`src/rtl/unidade_controle.sv`:
```
// unidade_controle
// ----------------
// Main control unit of the single-cycle processor. The 2-bit Opcode and the
// 3-bit Funct are decoded combinationally, and every control output comes
// straight from a flop. The datapath therefore sees the controls exactly one
// clock after the instruction fields are presented.
//
// Ports
//   clock      in   1  system clock, rising edge
//   reset      in   1  synchronous, active-high; clears every output to 0
//   Opcode     in   2  00 R-type, 01 I-type/memory, 10 branch, 11 jump/system
//   Funct      in   3  operation within the class
//   PCWrite    out  1  PC update enable
//   RegOrg1    out  1  read port 1 address: 0 rs, 1 rd
//   RegOrg2    out  1  read port 2 address: 0 rt, 1 rd
//   RegDst     out  1  write address: 0 rt, 1 rd
//   RegWrite   out  1  register file write enable
//   ALUSrc1    out  1  ALU A: 0 register, 1 PC
//   ALUSrc2    out  2  ALU B: 00 reg, 01 sext imm, 10 zext imm, 11 const 1
//   ALUOp      out  2  00 add, 01 sub, 10 from Funct, 11 pass B
//   JumpValue  out  2  00 PC+imm, 01 absolute imm, 10 register
//   Cond       out  1  1 = redirect gated by ALU zero
//   Jump       out  1  PC redirect request
//   MenWrite   out  1  data memory write
//   MenRead    out  1  data memory read
//   MenToReg   out  1  write-back source: 0 ALU, 1 memory
//
// Optional feature
//   UC_HALT_LATCH_EN: when this macro is defined, decoding halt (Opcode 11,
//   Funct 011) sets a sticky halted flag. While the flag is set, all outputs
//   are held at 0. Only reset clears the flag. When the macro is not defined,
//   halt affects only the cycle in which it is presented.

module unidade_controle (
  input  logic       clock,
  input  logic       reset,
  input  logic [1:0] Opcode,
  input  logic [2:0] Funct,
  output logic       PCWrite,
  output logic       RegOrg1,
  output logic       RegOrg2,
  output logic       RegDst,
  output logic       RegWrite,
  output logic       ALUSrc1,
  output logic [1:0] ALUSrc2,
  output logic [1:0] ALUOp,
  output logic [1:0] JumpValue,
  output logic       Cond,
  output logic       Jump,
  output logic       MenWrite,
  output logic       MenRead,
  output logic       MenToReg
);

  // All control fields are kept in one packed word, so that reset and the
  // halt force can clear them together.
  typedef struct packed {
    logic       pc_write;
    logic       reg_org1;
    logic       reg_org2;
    logic       reg_dst;
    logic       reg_write;
    logic       alu_src1;
    logic [1:0] alu_src2;
    logic [1:0] alu_op;
    logic [1:0] jump_value;
    logic       cond;
    logic       jump;
    logic       men_write;
    logic       men_read;
    logic       men_to_reg;
  } ctrl_t;

  // Decode table. Every code that is not listed keeps the NOP value:
  // the PC advances and nothing else happens.
  function automatic ctrl_t decode(input logic [1:0] opcode,
                                   input logic [2:0] funct);
    ctrl_t c;
    c          = '0;
    c.pc_write = 1'b1;
    case (opcode)
      2'b00: begin
        if (funct != 3'b111) begin
          c.reg_dst   = 1'b1;
          c.reg_write = 1'b1;
          c.alu_op    = 2'b10;
        end else begin
          c.pc_write  = 1'b1;
        end
      end
      2'b01: begin
        case (funct)
          3'b000: begin                       // addi
            c.reg_write  = 1'b1;
            c.alu_src2   = 2'b01;
            c.alu_op     = 2'b00;
          end
          3'b001: begin                       // lw
            c.reg_write  = 1'b1;
            c.alu_src2   = 2'b01;
            c.alu_op     = 2'b00;
            c.men_read   = 1'b1;
            c.men_to_reg = 1'b1;
          end
          3'b010: begin                       // sw: data comes from rd
            c.reg_org2   = 1'b1;
            c.alu_src2   = 2'b01;
            c.alu_op     = 2'b00;
            c.men_write  = 1'b1;
          end
          3'b011: begin                       // ori: zero-extended imm
            c.reg_write  = 1'b1;
            c.alu_src2   = 2'b10;
            c.alu_op     = 2'b10;
          end
          default: begin
            c.pc_write   = 1'b1;
          end
        endcase
      end
      2'b10: begin
        // beq and bne share the same controls. The datapath uses Funct[0]
        // to choose the polarity of the zero flag.
        if ((funct == 3'b000) || (funct == 3'b001)) begin
          c.jump       = 1'b1;
          c.cond       = 1'b1;
          c.alu_op     = 2'b01;
          c.jump_value = 2'b00;
        end else begin
          c.pc_write   = 1'b1;
        end
      end
      2'b11: begin
        case (funct)
          3'b000: begin                       // j
            c.jump       = 1'b1;
            c.jump_value = 2'b01;
          end
          3'b001: begin                       // jal: link = PC + 1
            c.jump       = 1'b1;
            c.jump_value = 2'b01;
            c.reg_write  = 1'b1;
            c.alu_src1   = 1'b1;
            c.alu_src2   = 2'b11;
            c.alu_op     = 2'b00;
          end
          3'b010: begin                       // jr: target from rd
            c.jump       = 1'b1;
            c.jump_value = 2'b10;
            c.reg_org1   = 1'b1;
          end
          3'b011: begin                       // halt: freeze the PC
            c            = '0;
          end
          default: begin
            c.pc_write   = 1'b1;
          end
        endcase
      end
      default: begin
        c.pc_write = 1'b1;
      end
    endcase
    return c;
  endfunction

  ctrl_t ctrl_next_s;
  ctrl_t ctrl_r;

`ifdef UC_HALT_LATCH_EN
  logic halt_s;
  logic halted_r;
  logic halted_next_s;

  // Detect the halt instruction in the current fields.
  always_comb begin
    halt_s = 1'b0;
    if ((Opcode == 2'b11) && (Funct == 3'b011)) begin
      halt_s = 1'b1;
    end else begin
      halt_s = 1'b0;
    end
  end

  // Halted flag next state: the flag is sticky once halt is seen.
  always_comb begin
    halted_next_s = halted_r;
    if (halt_s) begin
      halted_next_s = 1'b1;
    end else begin
      halted_next_s = halted_r;
    end
  end

  // Halted flag register; only reset clears it.
  always_ff @(posedge clock) begin
    if (reset) begin
      halted_r <= 1'b0;
    end else begin
      halted_r <= halted_next_s;
    end
  end

  // Next controls: decode, or all zero while halted.
  always_comb begin
    ctrl_next_s = '0;
    if (halted_r) begin
      ctrl_next_s = '0;
    end else begin
      ctrl_next_s = decode(Opcode, Funct);
    end
  end
`else
  // Next controls: plain decode of the current instruction fields.
  always_comb begin
    ctrl_next_s = decode(Opcode, Funct);
  end
`endif

  // Output register; reset takes priority over decode.
  always_ff @(posedge clock) begin
    if (reset) begin
      ctrl_r <= '0;
    end else begin
      ctrl_r <= ctrl_next_s;
    end
  end

  assign PCWrite   = ctrl_r.pc_write;
  assign RegOrg1   = ctrl_r.reg_org1;
  assign RegOrg2   = ctrl_r.reg_org2;
  assign RegDst    = ctrl_r.reg_dst;
  assign RegWrite  = ctrl_r.reg_write;
  assign ALUSrc1   = ctrl_r.alu_src1;
  assign ALUSrc2   = ctrl_r.alu_src2;
  assign ALUOp     = ctrl_r.alu_op;
  assign JumpValue = ctrl_r.jump_value;
  assign Cond      = ctrl_r.cond;
  assign Jump      = ctrl_r.jump;
  assign MenWrite  = ctrl_r.men_write;
  assign MenRead   = ctrl_r.men_read;
  assign MenToReg  = ctrl_r.men_to_reg;

endmodule

```
`config.mk`:
```
export PLATFORM = asap7
export DESIGN_NAME = unidade_controle
export DESIGN_NICKNAME = d
export VERILOG_FILES = /design/src/rtl/unidade_controle.sv
export SDC_FILE = /design/constraint.sdc
export NUM_CORES = 1
export LEC_CHECK = 0
export ABC_AREA = 0
export BUFFER_PORTS_ARGS = -buffer_cell BUFx2_ASAP7_75t_R
export CELL_PAD_IN_SITES_DETAIL_PLACEMENT = 1
export CELL_PAD_IN_SITES_GLOBAL_PLACEMENT = 1
export CORE_MARGIN = 0.5
export CORE_UTILIZATION = 33
export CORNER = BC
export DETAILED_ROUTE_END_ITERATION = 10
export GPL_TIMING_DRIVEN = 0
export PLACE_DENSITY = 0.67
export SLEW_MARGIN = 40
export SYNTH_ARGS = -nofsm -noshare
export SYNTH_HDL_FRONTEND = slang
export SYNTH_SLANG_ARGS = --single-unit
```
`constraint.sdc`:
```
# times in ps, capacitances in fF
create_clock -name clock -period 120 [get_ports clock]
set_input_delay 6 -clock clock [delete_from_list [all_inputs] [get_ports clock]]
set_output_delay 6 -clock clock [all_outputs]
set_load 1 [all_outputs]
```
==> results of run 1 <==
==> worst max-delay path, stage by stage, from the launching register on <==
cell and delay, ps:
DFFHQNx1 37, INVx1 8, BUFx2 14, BUFx2 13
==> what timing repair did <==
action | 4_1_cts | 5_1_grt
gates resized for setup | 0 | 0
hold buffers | 7 | 0
setup endpoints to repair | 0 | 0
endpoints found under the hold margin | 10 | 0
setup buffers | 0 | 0
==> cell usage after synthesis <==
| library cell | count | area, um^2 |
|---|---|---|
| INVx3 | 1 | 0.0729 |
| AO21x1 | 1 | 0.0875 |
| OR4x1 | 1 | 0.102 |
| AND4x1 | 4 | 0.408 |
| INVx2 | 2 | 0.117 |
| BUFx2 | 4 | 0.292 |
| NOR2x1 | 2 | 0.175 |
| BUFx3 | 1 | 0.0875 |
| OA211x2 | 1 | 0.117 |
| XOR2x1 | 1 | 0.175 |
| BUFx6f | 2 | 0.292 |
| OA21x2 | 2 | 0.204 |
| INVx1 | 19 | 0.831 |
| NAND2x2 | 1 | 0.146 |
| AND4x2 | 4 | 0.467 |
| DFFHQNx1 | 15 | 4.37 |
| NOR2x2 | 1 | 0.146 |
| AND3x1 | 6 | 0.525 |
| AND5x1 | 2 | 0.233 |
| AO32x1 | 1 | 0.117 |
| AOI21x1 | 1 | 0.117 |
==> flip-flops by register name, summed over array words and instances (netlist names) <==
signal / cells
Cond: 1
JumpValue: 2
PCWrite: 1
MenWrite: 1
RegWrite: 1
ALUSrc2: 2
Jump: 1
RegDst: 1
RegOrg1: 1
ALUOp: 2
MenRead: 1
ALUSrc1: 1
==> worst paths after layout <==
kind,startpoint,endpoint,slack [ps]
hold / removal,Opcode[1],ALUOp[1]$_SDFF_PP0_,0.8
setup / recovery,MenRead$_SDFF_PP0_,MenToReg,11
==> power by group <==
part / switching, mW / internal [mW]
Sequential: 0.00136 / 0.193
Combinational: 0.0282 / 0.0273
Clock: 0.0566 / 0.0444
Total: 0.0861 / 0.265
==> routing by layer <==
| metal | part of all wire, % | GRT usage, % | vias to the layer above |
|---|---|---|---|
| M7 | 0 | 0 | - |
| M6 | 0 | 0 | 0 |
| M5 | 5.2 | 2.98 | 0 |
| M4 | 8.9 | 1.74 | 9 |
| M3 | 50 | 9.78 | 30 |
| M2 | 36 | 10.6 | 328 |
| M1 | - | - | 287 |
==> final cells by class <==
| type | count | area share [%] |
|---|---|---|
| clock buffers | 4 | 2.33 |
| plain buffers | 7 | 5.36 |
| well taps | 38 | 8.85 |
| inverters | 22 | 8.15 |
| repair buffers | 28 | 16.3 |
| flip-flops and latches | 15 | 34.9 |
| multi-input cells | 28 | 24.1 |
==> kinds of logic after synthesis <==
group / Yosys count
buffers and inverters: 29
and+or+nand+nor: 21
DFF: 15
AOI/OAI and AO/OA: 6
xor gates and xnor gates: 1
==> through the flow <==
stage	area, um^2	cells	hold WS [ps]	power (mW)
after floorplan	9.08	72	2.40	0.238
after global placement	11.7	131	17.8	0.252
after detailed placement	11.7	131	17.9	0.253
after CTS	12.5	142	1.51	0.353
after global routing	12.5	142	2.28	0.360
final	12.5	142	0.830	0.351
==> reports/results.tsv, run 1 <==
stage	metric	value	unit
die	Initial Util	34.2	%
worst_setup_path	WS Path Type	reg2out	
synth	synthesized area	9.08	um^2
synth	synthesized area per cell	0.126	um^2
synth	Mapped Nets	79	
layout	Fill cells	196	
clock_tree	TritonCTS buffer count	3	
drt	1st-pass router iterations	2	
die	Core Footprint	26.6	um^2
pwr	static leakage	7.14	nW
synth	Distinct cells, synth	21	
layout	Area Overhead vs Synth	37.9	%
layout	most frequent cells in the layout	36 x BUFx2, 19 x INVx1, 15 x DFFHQNx1	
worst_setup_path	CP Data Arrival Time	103	ps
synth	area share of fa/ha/maj cells after synthesis	0	%
synth	FF+latch count, synth	15	
sta	final worst slack	11.4	ps
drt	wl on M2	48	um
run	Max-Cap Viols	0	
clock_tree	H-tree depth	1	
sta	final setup violation count	0	
sta	setup TNS	0	ps
worst_setup_path	Critical Path Sink Type	output pin	
layout	area of the multi-input gates	3.02	um^2
run_status	outcome	finished, final reports clean	
layout	most common cell after layout, fill and taps aside	BUFx2	
die	die area	39.0	um^2
sta	RSZ-0062 raised after global routing	false	
pwr	Power Density	28000	mW/mm^2
drt	via/cell ratio	4.61	
die	Die H	6.25	um
sta	max-slew violations	0	
die	I/O pin count	24	
clock_tree	worst-case clock buffer depth	2	
synth	sequential-to-total area share from yosys stat	48.2	%
place	DP Worst Slack	20.1	ps
drt	routed wl M4	12	um
synth	Post-Synthesis Cells	72	
clock_tree	Clk pin slew, worst setup/hold paths	18	ps
drt	final WL	135	um
min_path	min-delay worst type	in2reg	
sta	Final period util	90.5	%
clock_tree	Sink Count	15	
synth	synth warn	1	
sta	Max Clk Rate	9.21	GHz
place	HPWL after DPL	108	um
drt	ANT nets after route	0	
global_routing	GRT overflow	0	
place	RePlAce Congestion	0.472	
clock_tree	CTS tree	done	
sta	Hold Fails Final Rpt	0	
layout	FF+latch area	4.37	um^2
global_routing	largest net degree at the start of global routing	11	
drt	DR iter-0 viols	1	
layout	share of layout cells above drive strength 1	49.0	%
global_routing	number of global-route vias before repair	601	
clock_tree	CTS root buf	BUFx2	
worst_setup_path	CP max FO	2	
die	row cnt	19	
sta	Worst-Margin Slew	27.5	ps
min_path	WHS Path Cells	3	
pwr	maximum VDD drop	8.14	mV
die	die width	6.25	um
global_routing	total track usage	5.08	%
sta	time the worst path needs with I/O delays and setup	109	ps
drt	Remaining DRCs	0	
worst_setup_path	Critical Path RT	114	ps
drt	M3 WL	67	um
layout	diodes inserted	0	
sta	relative slew slack	91.4	%
synth	largest family of logic cells by synthesized area	simple AND/OR/NAND/NOR gates	
synth	XOR/XNOR Fraction of Synth Area	1.93	%
place	Buffers on Ports	21	
synth	post-synthesis compound-gate area fraction	7.06	%
worst_setup_path	launching element type of the critical path	flop	
layout	Nets	112	
drt	via count	654	
synth	simple-gate share of the synthesized area	24.2	%
layout	Final Core Density	47.1	%
global_routing	first-pass GRT wire length	235	um
drt	Routed WL per cell	0.951	um
(Power assumes the default switching activity.)
==> run 2, diff against run 1 <==
CTS_BUF_LIST = BUFx8_ASAP7_75t_R BUFx16f_ASAP7_75t_R   (was unset)
GPL_ROUTABILITY_DRIVEN = 1   (was unset)
==> run 2 against run 1 <==
  * Global-route usage about the same
  * Sequential power about the same
  * Die area unchanged
  * Maximum frequency increased by 0.54%
==> reports/results.tsv, run 2 (synthesized netlist as in run 1, its figures left out) <==
stage	metric	value	unit	change
sta	RSZ-0062 raised after global routing	false		
global_routing	total track usage	5.12	%	+0.041 points
clock_tree	TritonCTS buffer count	3		unchanged
run	Max-Cap Viols	0		unchanged
min_path	Hold Startpoint	Opcode[1]		
layout	Nets	112		unchanged
layout	share of layout cells above drive strength 1	48.1	%	-0.96 points
die	I/O pin count	24		unchanged
pwr	maximum VDD drop	11.3	mV	+38%
drt	Remaining DRCs	0		unchanged
sta	time the worst path needs with I/O delays and setup	108	ps	-0.582 ps
sta	relative slew slack	91.4	%	about the same
die	row cnt	19		unchanged
drt	ANT nets after route	0		unchanged
worst_setup_path	WS Path Type	reg2out		
drt	final WL	135	um	unchanged
sta	Final period util	90.0	%	-0.48 points
drt	via/cell ratio	4.59		-0.31%
place	RePlAce Congestion	0.472		unchanged
sta	Hold Fails Final Rpt	0		unchanged
global_routing	first-pass GRT wire length	238	um	+1.3%
pwr	Sw Share	21.0	%	-3.5 points
layout	diodes inserted	0		unchanged
global_routing	largest net degree at the start of global routing	11		unchanged
sta	Max Clk Rate	9.26	GHz	+0.54%
clock_tree	CTS tree	done		
die	die area	39.0	um^2	unchanged
worst_setup_path	Critical Path Sink Type	output pin		
min_path	min-delay worst type	in2reg		
die	die width	6.25	um	unchanged
min_path	Hold Path Sink	ALUOp[1]$_SDFF_PP0_		
pwr	Flop pwr share	46.0	%	-9.4 points
drt	Routed WL per cell	0.951	um	unchanged
die	Core Footprint	26.6	um^2	unchanged
clock_tree	# resized after CTS	0		unchanged
layout	most frequent cells in the layout	32 x BUFx2, 20 x INVx1, 15 x DFFHQNx1		
die	Die H	6.25	um	unchanged
layout	Final Core Density	48.1	%	+1.0 points
clock_tree	Sink Count	15		unchanged
sta	max-slew violations	0		unchanged
die	Initial Util	34.2	%	unchanged
sta	setup TNS	0	ps	unchanged
place	total placed cells including tap cells	131		unchanged
layout	most common cell after layout, fill and taps aside	BUFx2		
run_status	outcome	finished, final reports clean		
clock_tree	worst-case clock buffer depth	2		unchanged
worst_setup_path	launching element type of the critical path	flop		
worst_setup_path	Critical Path RT	114	ps	about the same
drt	DR iter-0 viols	1		unchanged
drt	wl on M2	49	um	+2.1%
worst_setup_path	CP max FO	2		unchanged
sta	final setup violation count	0		unchanged
clock_tree	Clk pin slew, worst setup/hold paths	9	ps	-9 ps
drt	via count	652		-0.31%
place	HPWL after DPL	108	um	unchanged
drt	M3 WL	65	um	-3.0%
pwr	clock group share of total power	41.0	%	+12 points
pwr	Net Sw Power	89.9	uW	+4.4%
pwr	combinational power share	13.0	%	-2.8 points
clock_tree	CTS root buf	BUFx8		
pwr	Power Density	33400	mW/mm^2	+19%
layout	Layout Cells excl Fill	142		unchanged
drt	1st-pass router iterations	2		unchanged
worst_setup_path	CP Data Arrival Time	102	ps	about the same
drt	routed wl M4	12	um	unchanged
layout	Area Overhead vs Synth	40.9	%	
pwr	P_int	337	uW	+27%
sta	Worst-Margin Slew	27.6	ps	+0.0996 ps
pwr	static leakage	7.44	nW	+4.2%
min_path	WHS Path Cells	3		unchanged
place	Buffers on Ports	21		unchanged
clock_tree	H-tree depth	1		unchanged
global_routing	GRT overflow	0		unchanged
global_routing	number of global-route vias before repair	606		+0.83%
-- run 2: cell count changes in the layout (fill, tap and decap cells not counted), sizes merged --
cell and change:
BUF -1, INV +1
-- run 2: stage by stage --
stage	power (mW)	worst slack (ps)	hold slack, ps	cell area [um^2]
floorplan	0.238	33.6	2.40	9.08
global placement	0.252	20.7	17.8	11.7
detailed placement	0.253	20.1	17.9	11.7
CTS	0.429	11.2	2.98	12.8
global route	0.438	8.56	3.97	12.8
finish	0.427	12.0	2.75	12.8
-- run 2: worst max-delay path by stage --
stage                                   from  slack (ps)                 endpoint
final                     MenRead$_SDFF_PP0_          12                 MenToReg
after floorplan                     Funct[0]          34  JumpValue[1]$_SDFF_PP0_
after global placement              Funct[2]          21  JumpValue[1]$_SDFF_PP0_
after CTS                 MenRead$_SDFF_PP0_          11                 MenToReg
after global routing      MenRead$_SDFF_PP0_           9                 MenToReg
after detailed placement            Funct[2]          20       RegOrg1$_SDFF_PP0_
-- run 2: cell type report --
cell class              count  area, um^2
fillers                   195        13.8
flip-flops and latches     15        4.37
multi-input cells          28        3.02
repair buffers             28        2.04
well taps                  38        1.11
inverters                  22        1.02
plain buffers               7       0.671
clock buffers               3       0.525
clock inverters             1      0.0437
-- run 2: what timing repair did --
item / CTS / global route
hold buffers: 7 / 0
endpoints found under the hold margin: 8 / 0
setup buffers: 0 / 0
-- run 2: critical path, cell delays in order, from the launching register on --
cell and delay [ps]:
DFFHQNx1 35, INVx1 8, BUFx2 14, BUFx2 13
-- run 2: power by group through the flow --
stage	Sequential (mW)	Clock (mW)	Combinational, mW
finish	0.196	0.175	0.0556
global route	0.196	0.183	0.0586
CTS	0.196	0.177	0.0561
floorplan	0.201	0	0.0367
global placement	0.201	0	0.0506
detailed placement	0.201	0	0.0511
-- run 2: metal layers --
| metal | track usage (%) | vias to the layer above | part of all wire (%) |
|---|---|---|---|
| M1 | - | 287 | - |
| M2 | 10.5 | 324 | 36 |
| M3 | 10.0 | 30 | 48 |
| M4 | 1.74 | 11 | 8.9 |
| M5 | 2.98 | 0 | 5.9 |
| M6 | 0 | 0 | 0 |
| M7 | 0 | - | 0 |
==> run 3, diff against run 2 <==
HOLD_SLACK_MARGIN = 12.0   (was unset)
==> run 3 against run 2 <==
  * Count of clock-buffer cells in the layout unchanged
  * Cell count up 6.3%
  * Worst setup slack about the same
  * Utilization up 2.5 points
  * Sequential cell count unchanged
  * Sequential share of layout area down 1.7 points
  * Final area up 5.1%
  * Via count up 5.2%
  * First-iteration DRC count unchanged
  * Highest routed layer unchanged
==> reports/results.tsv, run 3 (synthesized netlist as in run 1, its figures left out) <==
stage	metric	value	unit	change
run_status	outcome	finished, final reports clean		
clock_tree	Clk pin slew, worst setup/hold paths	9	ps	about the same
place	RePlAce Congestion	0.472		unchanged
sta	final setup violation count	0		unchanged
global_routing	busiest grt layer	M3		
drt	DR iter-0 viols	1		unchanged
clock_tree	Sink Count	15		unchanged
sta	Final period util	90.0	%	about the same
worst_setup_path	Top delay family on crit path	flip-flops		
die	I/O pin count	24		unchanged
sta	Max Clk Rate	9.25	GHz	about the same
layout	Final Core Density	50.6	%	+2.5 points
die	Die H	6.25	um	unchanged
layout	Nets	121		+8.0%
pwr	Sw Share	21.2	%	+0.20 points
worst_setup_path	Largest stage delay, worst path	35	ps	about the same
pwr	combinational power share	14.2	%	+1.2 points
worst_setup_path	Buf+Inv Stages, Crit Path	3		unchanged
min_path	Hold Startpoint	Opcode[1]		
layout	most frequent cells in the layout	41 x BUFx2, 20 x INVx1, 15 x DFFHQNx1		
min_path	Hold Path Sink	ALUOp[1]$_SDFF_PP0_		
clock_tree	CTS tree	done		
sta	final worst slack	11.9	ps	-0.0192 ps
pwr	Tot Pwr	434	uW	+1.5%
pwr	Flop pwr share	45.3	%	-0.7 points
global_routing	first-pass GRT wire length	249	um	+4.6%
layout	area of the multi-input gates	3.02	um^2	unchanged
drt	Remaining DRCs	0		unchanged
drt	via/cell ratio	4.54		-1.1%
worst_setup_path	launching element type of the critical path	flop		
pwr	maximum VDD drop	11.3	mV	+0.62%
place	DP Worst Slack	20.1	ps	unchanged
clock_tree	TritonCTS buffer count	3		unchanged
place	Buffers on Ports	21		unchanged
drt	1st-pass router iterations	3		+1
global_routing	largest net degree at the start of global routing	11		unchanged
sta	Worst-Margin Slew	27.9	ps	+0.269 ps
place	total placed cells including tap cells	131		unchanged
clock_tree	worst-case clock buffer depth	2		unchanged
die	row cnt	19		unchanged
global_routing	number of global-route vias before repair	642		+5.9%
sta	RSZ-0062 raised after global routing	false		
layout	most common cell after layout, fill and taps aside	BUFx2		
worst_setup_path	CP max FO	2		unchanged
pwr	Power Density	32200	mW/mm^2	-3.4%
run	Max-Cap Viols	0		unchanged
drt	routed wl M4	13	um	+8.3%
global_routing	GRT overflow	0		unchanged
layout	Finished Cell Area	13.5	um^2	+5.1%
sta	time the worst path needs with I/O delays and setup	108	ps	+0.0192 ps
layout	Area Overhead vs Synth	48.2	%	
sta	setup TNS	0	ps	unchanged
worst_setup_path	most used cell along the critical path	BUFx2		
die	Core Footprint	26.6	um^2	unchanged
drt	ANT nets after route	0		unchanged
place	HPWL after DPL	108	um	unchanged
global_routing	total track usage	5.39	%	+0.27 points
worst_setup_path	slowest stage cell, crit path	DFFHQNx1		
pwr	clock group share of total power	40.5	%	-0.5 points
drt	M3 WL	73	um	+12%
clock_tree	# resized after CTS	0		unchanged
die	die area	39.0	um^2	unchanged
sta	minimum hold slack	13.3	ps	+10.6 ps
sta	relative slew slack	91.3	%	about the same
die	Initial Util	34.2	%	unchanged
drt	wl on M2	48	um	-2.0%
min_path	min-delay worst type	in2reg		
layout	diodes inserted	0		unchanged
pwr	Net Sw Power	92.1	uW	+2.5%
worst_setup_path	CP Data Arrival Time	102	ps	about the same
place	Placed Area	11.7	um^2	unchanged
sta	max-slew violations	0		unchanged
worst_setup_path	CP Cell Sequence	INVx1 -> BUFx2 -> BUFx2		
drt	final WL	144	um	+6.7%
clock_tree	CTS root buf	BUFx8		
sta	Hold Fails Final Rpt	0		unchanged
min_path	WHS Path Cells	4		+1
global_routing	M2 Usage GRT	10.4	%	-0.11 points
pwr	P_int	342	uW	+1.3%
worst_setup_path	Critical Path Source	MenRead$_SDFF_PP0_		
clock_tree	H-tree depth	1		unchanged
pwr	static leakage	7.87	nW	+5.8%
drt	Routed WL per cell	0.954	um	+0.31%
worst_setup_path	WS Path Type	reg2out		
layout	FF+latch area	4.37	um^2	unchanged
layout	share of layout cells above drive strength 1	52.2	%	+4.1 points
layout	Layout Cells excl Fill	151		+6.3%
global_routing	grt M4 use	1.86	%	+0.12 points
drt	via count	686		+5.2%
global_routing	grt M3 use	11.2	%	+1.1 points
layout	Fill cells	198		+1.5%
worst_setup_path	Critical Path Sink Type	output pin		
worst_setup_path	Critical Path RT	114	ps	about the same
die	die width	6.25	um	unchanged
==> run 3: cell types whose count changed in the layout (fill, tap and decap cells not counted), sizes merged <==
cell  delta
BUF      +9
==> run 3: what timing repair did <==
action                                  4_1_cts  5_1_grt
endpoints found under the setup margin        0        0
endpoints found under the hold margin        15        0
setup buffers                                 0        0
hold buffers                                 16        0
==> run 3: routing by layer <==
layer / up-vias / part of all wire [%]
M5: 0 / 5.6
M4: 11 / 9.0
M7: - / 0
M2: 336 / 33
M6: 0 / 0
M3: 34 / 51
M1: 305 / -
==> run 3: power groups by stage <==
stage | Combinational (mW) | Clock, mW | Sequential (mW)
finish | 0.0615 | 0.176 | 0.196
global route | 0.0646 | 0.183 | 0.196
CTS | 0.0617 | 0.177 | 0.197
detailed placement | 0.0511 | 0 | 0.201
global placement | 0.0506 | 0 | 0.201
floorplan | 0.0367 | 0 | 0.201
==> run 3: layout make-up <==
class / instances / share of cell area [%]
buffer: 7 / 4.98
clock buffer: 3 / 3.90
clock inverter: 1 / 0.325
sequential: 15 / 32.5
multi-input combinational: 28 / 22.4
tap: 38 / 8.23
timing repair buffer: 37 / 20.0
inverter: 22 / 7.58
==> run 3: worst max-delay path by stage <==
stage / to / cells past startpoint / slack, ps
6_report: MenToReg / 3 / 12
5_1_grt: MenToReg / 3 / 9
4_1_cts: MenToReg / 3 / 11
3_5_place_dp: RegOrg1$_SDFF_PP0_ / 4 / 20
3_3_place_gp: JumpValue[1]$_SDFF_PP0_ / 4 / 21
2_1_floorplan: JumpValue[1]$_SDFF_PP0_ / 4 / 34
